[src/rtl/mul_pkg.sv]
// mul_pkg: shared definitions for the multiplier issue controller.
//   - default operand width, multiplier latency and done-counter width
//   - issue FSM state encoding
//   - product type at the default operand width
package mul_pkg;

   localparam int MUL_WIDTH   = 5;
   localparam int MUL_LATENCY = 7;
   localparam int MUL_CNT_W   = 16;

   typedef enum logic [1:0] {
      IDLE = 2'd0,
      LOAD = 2'd1,
      WAIT = 2'd2,
      DONE = 2'd3
   } mul_state_t;

   typedef logic [2*MUL_WIDTH-1:0] mul_prod_t;

endpackage

[src/rtl/mul_lat_timer.sv]
// mul_lat_timer: loadable down-counter that times out the multiplier latency.
//   clk   : clock, posedge
//   reset : synchronous active-high reset, clears the count
//   start : load the count with LATENCY
//   zero  : count has reached zero
module mul_lat_timer
   import mul_pkg::*;
#(
   parameter int LATENCY = MUL_LATENCY
) (
   input  logic clk,
   input  logic reset,
   input  logic start,
   output logic zero
);

   // Keep at least one bit so a zero latency still elaborates.
   localparam int CW = (LATENCY < 1) ? 1 : $clog2(LATENCY + 1);

   logic [CW-1:0] cnt_r;

   // Load on start, otherwise count down and park at zero.
   always_ff @(posedge clk) begin
      if (reset) begin
         cnt_r <= {CW{1'b0}};
      end else if (start) begin
         cnt_r <= CW'(LATENCY);
      end else if (cnt_r != {CW{1'b0}}) begin
         cnt_r <= cnt_r - CW'(1);
      end else begin
         cnt_r <= cnt_r;
      end
   end

   assign zero = (cnt_r == {CW{1'b0}});

endmodule

[src/rtl/mul_issue_ctrl.sv]
// mul_issue_ctrl: sequences one operation at a time through the shift-add
// multiplier. Accepts an operand pair, pulses load, waits out the multiplier
// latency, captures the product and hands it off over a valid/ready port.
//   clk, reset           : clock and synchronous active-high reset
//   in_valid/in_ready    : operand handshake, in_a/in_b operands
//   op_a/op_b/load       : drive the multiplier
//   mul_out              : multiplier product
//   res_valid/res_ready  : result handshake, res_data captured product
//   done_cnt             : number of products handed off (wraps)
// Optional: define MUL_ISSUE_CHECK_EN to add chk_err, a sticky flag set when
// the captured product differs from op_a*op_b.
module mul_issue_ctrl
   import mul_pkg::*;
#(
   parameter int WIDTH   = MUL_WIDTH,
   parameter int LATENCY = MUL_LATENCY,
   parameter int CNT_W   = MUL_CNT_W
) (
   input  logic               clk,
   input  logic               reset,
   input  logic               in_valid,
   output logic               in_ready,
   input  logic [WIDTH-1:0]   in_a,
   input  logic [WIDTH-1:0]   in_b,
   output logic [WIDTH-1:0]   op_a,
   output logic [WIDTH-1:0]   op_b,
   output logic               load,
   input  logic [2*WIDTH-1:0] mul_out,
   output logic               res_valid,
   input  logic               res_ready,
   output logic [2*WIDTH-1:0] res_data,
`ifdef MUL_ISSUE_CHECK_EN
   output logic               chk_err,
`endif
   output logic [CNT_W-1:0]   done_cnt
);

   mul_state_t state_r;
   logic       timer_start_s;
   logic       timer_zero_s;

`ifdef MUL_ISSUE_CHECK_EN
   logic [2*WIDTH-1:0] exp_prod_s;
   assign exp_prod_s = (2*WIDTH)'(op_a) * (2*WIDTH)'(op_b);
`endif

   // The multiplier samples load on the edge that leaves LOAD; the timer is
   // armed on that same edge so the capture lands LATENCY+1 edges later.
   assign timer_start_s = (state_r == LOAD);
   assign in_ready      = (state_r == IDLE);

   mul_lat_timer #(.LATENCY(LATENCY)) u_timer (
      .clk   (clk),
      .reset (reset),
      .start (timer_start_s),
      .zero  (timer_zero_s)
   );

   // Issue FSM with registered multiplier and result outputs.
   always_ff @(posedge clk) begin
      if (reset) begin
         state_r   <= IDLE;
         op_a      <= {WIDTH{1'b0}};
         op_b      <= {WIDTH{1'b0}};
         load      <= 1'b0;
         res_valid <= 1'b0;
         res_data  <= {(2*WIDTH){1'b0}};
         done_cnt  <= {CNT_W{1'b0}};
`ifdef MUL_ISSUE_CHECK_EN
         chk_err   <= 1'b0;
`endif
      end else begin
         case (state_r)
            IDLE: begin
               if (in_valid) begin
                  op_a    <= in_a;
                  op_b    <= in_b;
                  load    <= 1'b1;
                  state_r <= LOAD;
               end else begin
                  state_r <= IDLE;
               end
            end
            LOAD: begin
               load    <= 1'b0;
               state_r <= WAIT;
            end
            WAIT: begin
               if (timer_zero_s) begin
                  res_data  <= mul_out;
                  res_valid <= 1'b1;
                  state_r   <= DONE;
`ifdef MUL_ISSUE_CHECK_EN
                  if (mul_out != exp_prod_s) begin
                     chk_err <= 1'b1;
                  end else begin
                     chk_err <= chk_err;
                  end
`endif
               end else begin
                  state_r <= WAIT;
               end
            end
            DONE: begin
               if (res_ready) begin
                  res_valid <= 1'b0;
                  done_cnt  <= done_cnt + CNT_W'(1);
                  state_r   <= IDLE;
               end else begin
                  state_r <= DONE;
               end
            end
            default: begin
               load      <= 1'b0;
               res_valid <= 1'b0;
               state_r   <= IDLE;
            end
         endcase
      end
   end

endmodule

[config.mk]
export PLATFORM = asap7
export DESIGN_NAME = mul_issue_ctrl
export DESIGN_NICKNAME = d
export VERILOG_FILES = /design/src/rtl/mul_pkg.sv /design/src/rtl/mul_lat_timer.sv /design/src/rtl/mul_issue_ctrl.sv
export SDC_FILE = /design/constraint.sdc
export NUM_CORES = 1
export LEC_CHECK = 0
export BUFFER_PORTS_ARGS = -buffer_cell BUFx3_ASAP7_75t_R
export CORE_MARGIN = 1
export CORE_UTILIZATION = 45
export CORNER = WC
export DETAILED_ROUTE_END_ITERATION = 7
export PLACE_DENSITY = 0.69
export SYNTH_ARGS = -nofsm -noshare
export SYNTH_HDL_FRONTEND = slang
export SYNTH_SLANG_ARGS = --single-unit
export TNS_END_PERCENT = 100
[constraint.sdc]
# times in ps, capacitances in fF
create_clock -name clk -period 419 [get_ports clk]
set_clock_uncertainty 15 [all_clocks]
set_input_delay 83.8 -clock clk [delete_from_list [all_inputs] [get_ports clk]]
set_output_delay 83.8 -clock clk [all_outputs]
set_load 0.5 [all_outputs]
==> metrics.log, run 1 <==
INFO  metric run_status = complete, no violations
INFO  metric start_util = 0.471
INFO  metric antennaDiodeCount = 0
INFO  metric io_pins = 63
INFO  metric grt_max_degree = 27
INFO  metric coreArea = 63.0 µm²
INFO  metric synth_top_cells_by_area = DFFHQNx1 (42%), OA211x2 (9.4%), BUFx2 (7.9%), INVx1 (6.8%), AO21x1 (4.7%)
INFO  metric synth_flop_cell = DFFHQNx1
INFO  metric cts-buffers-inserted = 5
INFO  metric timing.critical_path.required = 320 ps
INFO  metric post-route-min-period = 396 ps
INFO  metric grt.m3_usage = 0.132
INFO  metric synth.net_count = roughly 270
INFO  metric timing.max_slew.rel_slack = 0.643
INFO  metric grt_overflow = 0
INFO  metric post-cts-setup-buffers = 0
INFO  metric synth_top_area_share = 0.422
INFO  metric gr-usage-m2 = 0.154
INFO  metric maximum_count_of_clock_buffers_along_a_single_path = 2
INFO  metric timing.rr.end = done_cnt[13]$_SDFFE_PP0P_
INFO  metric drc_errors = 0
INFO  metric power.density_cell_area = 5700 nW/µm²
INFO  metric yosysWarnings = 1
INFO  metric gr-usage-m4 = 0.0333
INFO  metric worstSetupStartpointType = flip-flop
INFO  metric synth.yosys.seq_area_share = 0.422
INFO  metric globalRouteTotalUtil = 0.0701
INFO  metric cp.arrival = 297 ps
INFO  metric areaGrowthSynthToFinish = 21.2%
INFO  metric whs_path_depth = 2
INFO  metric async_reset_ff_frac = 0
INFO  metric yosys.area_share.adder = 0
INFO  metric drt.antenna.violating_nets = 0
INFO  metric finalMaxSlewViolations = 0
INFO  metric final_hold_viol_count = 0
INFO  metric clkSlewWorstSetupHoldPaths = 62 ps
INFO  metric dp.final_hpwl = 417 µm
INFO  metric hold_path.class = in2reg
INFO  metric yosys.area_share.simple = 0.217
INFO  metric vias_in_the_first_global_route = between 2000 and 2500
INFO  metric die_h = 10.1 µm
INFO  metric synth_xor_area_frac = 0.0108
INFO  metric fmax = 2520 MHz
INFO  metric crit_path_start = state_r[0]$_SDFF_PP0_
INFO  metric synth_top_area_cell = DFFHQNx1
INFO  metric setup_viol = 0
INFO  metric die_x = 10.1 µm
INFO  metric routedLengthm2 = 222 µm
INFO  metric post_synth_num_cell_types = 24
INFO  metric finalCritPeriodShare = 0.946
INFO  metric tritoncts_clock_tree = built
INFO  metric static-leakage-power = 495 nW
INFO  metric path_max_fanout = 13
INFO  metric cts_hold_buffers = 0
INFO  metric worst_max_slew_pin_slew = around 110 ps
INFO  metric grt.busiest_layer = M2
INFO  metric clkSinkCount = 43
INFO  metric wire_length_of_the_first_global_routing_pass = 921 µm
INFO  metric timing.critical_path.to_type = output pin
INFO  metric max_cap_violations = 0
INFO  metric grt_setup_unrepaired = no
INFO  metric vias = roughly 2100
INFO  metric cts_root_buf = BUFx2
INFO  metric vdd_drop_max = 1.69 mV
INFO  metric synth_area = roughly 30 µm²
INFO  metric detailroute.wirelength.m3 = 250 µm
INFO  metric syn-instance-count = 245
INFO  metric r2r_cell_count = 4
INFO  metric insertion_delay = 82 ps
INFO  metric endpoint = in_ready
INFO  metric post-synth-top-count-cell = INVx1
INFO  metric regToRegSetupSlack = 27 ps
INFO  metric routed_via_density = about 6.1
INFO  metric synth_comb_area_leader = simple AND/OR/NAND/NOR gates
INFO  metric design.die.area = 102 µm²
INFO  metric dp_cells = 340
INFO  metric initialDrtViolationCount = 31
INFO  metric route.m4.wl = 56 µm
INFO  metric portBuffers = 62
INFO  metric post_synthesis_compound_gate_area_fraction = 0.204
INFO  metric syn-mean-instance-area = approximately 0.12 µm²
INFO  metric drt_wl_total = 562 µm
INFO  metric drtPass1Iterations = 2
INFO  metric postCtsResizedCells = 0
INFO  metric final.setup.tns = 0 ps
INFO  metric yosys_register_bits = 43
INFO  metric synth_common_cells = INVx1 (46), DFFHQNx1 (43), BUFx2 (32)
INFO  metric cts-htree-levels = 2
INFO  metric place.gp.congestion = 0.500
INFO  metric r2r-start = done_cnt[2]$_SDFFE_PP0P_
INFO  metric layout-drive-gt1-share = 0.421
INFO  metric worst-setup-path-type = reg2out
INFO  metric routed_length_per_instance = between 1.5 and 2 µm
INFO  metric nNetsFinal = between 300 and 400
INFO  metric fin_cells = between 300 and 400
INFO  metric core.rowCount = 29
## metrics by stage
stage / hold slack [ps] / total power, W / cell area (µm²) / util / worst slack (ps)
2_1_floorplan: 81.5 / 0.000146 / 29.7 / - / 16.9
3_3_place_gp: 89.5 / 0.000156 / 35.1 / 0.557 / 39.5
3_5_place_dp: 90.2 / 0.000156 / 35.1 / 0.557 / 35.1
4_1_cts: 6.26 / 0.000206 / 35.8 / 0.569 / 2.51
5_1_grt: 2.60 / 0.000212 / 36.0 / 0.571 / 11.9
6_report: 7.17 / 0.000205 / 36.0 / 0.571 / 22.8
## placed cells by master, fill, tap and decap left out, drive strengths merged
cell type and n:
INV 47, OR5 3, BUF 78, AOI211 1, AOI21 2, OR3 7, AO21 16, OAI21 4
AND2 4, AND4 4, NOR3 1, OA31 2, NOR2 8, OR2 6, XNOR2 2, OA21 3
DFFHQN 43, OA211 24, AO31 1, OR4 11, NAND2 16, AND3 9
## final cells by class
| type | count | area [µm²] |
|---|---|---|
| clock inverter | 1 | 0.0729 |
| multi-input combinational | 124 | 12.8 |
| fill | 334 | 27.0 |
| inverter | 46 | 2.01 |
| sequential | 43 | 12.5 |
| clock buffer | 7 | 0.685 |
| timing repair buffer | 71 | 6.18 |
| tap | 58 | 1.69 |
## worst min path at each step
stage / from / endpoint
after floorplan: done_cnt[12]$_SDFFE_PP0P_ / done_cnt[12]$_SDFFE_PP0P_
after global placement: res_valid$_SDFFE_PP0P_ / res_valid$_SDFFE_PP0P_
after detailed placement: res_valid$_SDFFE_PP0P_ / res_valid$_SDFFE_PP0P_
after CTS: reset / u_timer.cnt_r[2]$_SDFFE_PP0P_
after global routing: reset / u_timer.cnt_r[0]$_SDFFE_PP0P_
final: reset / u_timer.cnt_r[2]$_SDFFE_PP0P_
## where the power goes
group          leakage, nW  total [W]  internal (W)  switching (W)
combinational          369  0.0000423     0.0000247      0.0000172
clock                 11.9  0.0000524     0.0000217      0.0000307
sequential             113   0.000110      0.000106     0.00000391
## cell families after synthesis
| logic type | count (synthesis) |
|---|---|
| xor+xnor | 2 |
| compound gates | 53 |
| simple gates | 69 |
| flops | 43 |
| buf+inv | 78 |
## layer usage
metal	part of all wire	vias to the layer above
M1	-	885
M2	0.40	1108
M3	0.44	115
M4	0.10	39
M5	0.057	0
M6	0	0
M7	0	-
## registers in the layout, indices dropped and copies added, names as in the netlist
register / cells
done_cnt: 16
load: 1
op_a: 5
op_b: 5
res_data: 10
res_valid: 1
state_r: 2
u_timer.cnt_r: 3
## critical path: stages (launching register included)
cell and delay [ps]:
DFFHQNx1 107, AND2x2 67, BUFx3 40
Note: power is estimated with default switching activity, not from simulation.
==> inputs of run 2 (changes only) <==
PLACE_DENSITY = 0.8   (was 0.69)
==> metrics.log, run 2 (synthesis gave the netlist of run 1 again) <==
INFO  metric r2r-start = done_cnt[5]$_SDFFE_PP0P_
INFO  metric fin_cells = 351 (+0.29%)
INFO  metric post-route-min-period = 398 ps (+1.56 ps)
INFO  metric globalRouteTotalUtil = 0.0701 (about the same)
INFO  metric worstSetupStartpointType = flip-flop
INFO  metric timing.critical_path.required = 320 ps (about the same)
INFO  metric path_max_fanout = 12 (-1)
INFO  metric insertion_delay = 80 ps (about the same)
INFO  metric regToRegSetupSlack = 22 ps (-5 ps)
INFO  metric place.gp.congestion = 0.506 (+1.1%)
INFO  metric relative_contribution_of_the_clock_network_to_total_power = 0.237 (-0.019)
INFO  metric drt_wl_total = 556 µm (-1.1%)
INFO  metric io_pins = 63 (unchanged)
INFO  metric finalInstanceArea = 35.9 µm² (-0.24%)
INFO  metric worst-setup-path-type = reg2out
INFO  metric portBuffers = 62 (unchanged)
INFO  metric vias_in_the_first_global_route = 2136 (+2.1%)
INFO  metric largest_reg_flops = 16 (unchanged)
INFO  metric nNetsFinal = 316 (+0.32%)
INFO  metric p_sw_frac = 0.251 (-0.00157)
INFO  metric cp.arrival = 299 ps (+2 ps)
INFO  metric clkSlewWorstSetupHoldPaths = 58 ps (-4 ps)
INFO  metric finalMaxSlewViolations = 0 (unchanged)
INFO  metric clkSinkCount = 43 (unchanged)
INFO  metric final_hold_viol_count = 0 (unchanged)
INFO  metric layout-drive-gt1-share = 0.423 (+0.00198)
INFO  metric max_cap_violations = 0 (unchanged)
INFO  metric placedInstanceArea = 35.1 µm² (about the same)
INFO  metric total_power = 0.000200 W (-2.5%)
INFO  metric vdd_drop_max = 1.24 mV (-27%)
INFO  metric grt_max_degree = 33 (+22%)
INFO  metric cts-htree-levels = 2 (unchanged)
INFO  metric power.density_cell_area = 5570 nW/µm² (-2.2%)
INFO  metric endpoint = in_ready
INFO  metric drtPass1Iterations = 2 (unchanged)
INFO  metric power_frac_comb = 0.212 (+0.006)
INFO  metric static-leakage-power = 491 nW (-0.73%)
INFO  metric cts-buffers-inserted = 5 (unchanged)
INFO  metric coreArea = 63.0 µm² (unchanged)
INFO  metric cts_hold_buffers = 0 (unchanged)
INFO  metric routed_via_density = 6.10 (-0.52%)
INFO  metric drc_errors = 0 (unchanged)
INFO  metric design.die.area = 102 µm² (unchanged)
INFO  metric hold_path.class = in2reg
INFO  metric antennaDiodeCount = 0 (unchanged)
INFO  metric netSwitchingPower = 0.0000503 W (-3.1%)
INFO  metric run_status = complete, no violations
INFO  metric die_x = 10.1 µm (unchanged)
INFO  metric grt_setup_unrepaired = no
INFO  metric grt_overflow = 0 (unchanged)
INFO  metric crit_path_start = state_r[1]$_SDFF_PP0_
INFO  metric wire_length_of_the_first_global_routing_pass = 912 µm (-0.98%)
INFO  metric timing.max_slew.rel_slack = 0.652 (+0.00937)
INFO  metric layout.cells.most_common = BUFx3
INFO  metric initialDrtViolationCount = 46 (+48%)
INFO  metric dp_cells = 341 (+0.29%)
INFO  metric fmax = 2510 MHz (-0.39%)
INFO  metric timing.rr.end = done_cnt[13]$_SDFFE_PP0P_
INFO  metric drt.antenna.violating_nets = 0 (unchanged)
INFO  metric core.rowCount = 29 (unchanged)
INFO  metric maximum_count_of_clock_buffers_along_a_single_path = 2 (unchanged)
INFO  metric p_int = 0.000149 W (-2.3%)
INFO  metric worst_max_slew_pin_slew = 111 ps (-3.00 ps)
INFO  metric setup_viol = 0 (unchanged)
INFO  metric final.setup.tns = 0 ps (unchanged)
INFO  metric cts_root_buf = BUFx2
INFO  metric register_with_the_most_flip_flops = done_cnt
INFO  metric vias = 2142 (-0.23%)
INFO  metric timing.critical_path.to_type = output pin
INFO  metric routed_length_per_instance = 1.58 µm (-1.3%)
INFO  metric start_util = 0.471 (unchanged)
INFO  metric dp.final_hpwl = 422 µm (+1.2%)
INFO  metric largest_regs = done_cnt (16), res_data (10)
INFO  metric finalCritPeriodShare = 0.949 (+0.00372)
INFO  metric die_h = 10.1 µm (unchanged)
INFO  metric areaGrowthSynthToFinish = 20.9%
INFO  metric r2r_cell_count = 4 (unchanged)
INFO  metric final_cell_mix = BUFx3 (64), INVx1 (46), DFFHQNx1 (43)
INFO  metric tritoncts_clock_tree = built
INFO  metric seq_power_share = 0.551 (+0.013)
[run 2: stage by stage]
stage                     hold slack [ps]  worst slack (ps)   util
after floorplan                      81.5              16.9      -
after global placement               88.2              40.5  0.557
after detailed placement             89.7              34.2  0.557
after CTS                            5.15              17.5  0.570
after global routing                 1.92              5.08  0.570
final                                9.36              21.2  0.570
[run 2: worst min-delay path by stage]
stage	startpoint	endpoint	slack, ps	cells after the start
3_3_place_gp	done_cnt[12]$_SDFFE_PP0P_	done_cnt[12]$_SDFFE_PP0P_	88	1
3_5_place_dp	done_cnt[12]$_SDFFE_PP0P_	done_cnt[12]$_SDFFE_PP0P_	90	1
4_1_cts	reset	u_timer.cnt_r[0]$_SDFFE_PP0P_	5	2
2_1_floorplan	done_cnt[12]$_SDFFE_PP0P_	done_cnt[12]$_SDFFE_PP0P_	82	1
6_report	reset	u_timer.cnt_r[0]$_SDFFE_PP0P_	9	2
5_1_grt	reset	u_timer.cnt_r[0]$_SDFFE_PP0P_	2	2
[run 2: what timing repair did]
item,in CTS,in global routing
gates resized for setup,0,0
endpoints found under the hold margin,0,0
setup buffers,2,0
setup endpoints to repair,1,0
[run 2: routing by layer]
layer | wire (µm) | vias to the layer above | GRT usage | share of wire
M7 | 0 | - | 0 | 0
M5 | 41 | 0 | 0.0338 | 0.074
M2 | 207 | 1087 | 0.141 | 0.37
M3 | 255 | 118 | 0.137 | 0.46
M1 | - | 887 | - | -
M6 | 0 | 0 | 0 | 0
M4 | 52 | 50 | 0.0312 | 0.094
[run 2: worst max-delay path: stages, from the launching register on]
cell and delay [ps]:
DFFHQNx1 91, AND2x2 40, BUFx2 49, BUFx3 38
[run 2: power groups by stage]
stage	registers (W)	logic (W)	clock network (W)
after floorplan	0.000114	0.0000319	0
after detailed placement	0.000115	0.0000416	0
after global placement	0.000115	0.0000411	0
after CTS	0.000110	0.0000429	0.0000485
after global routing	0.000111	0.0000452	0.0000511
final	0.000110	0.0000425	0.0000473
[run 2: final cells by class]
type | instances | area, µm²
clock buffer | 8 | 0.671
fill | 342 | 27.1
inverter | 46 | 2.01
multi-input combinational | 124 | 12.8
sequential | 43 | 12.5
tap | 58 | 1.69
timing repair buffer | 72 | 6.18
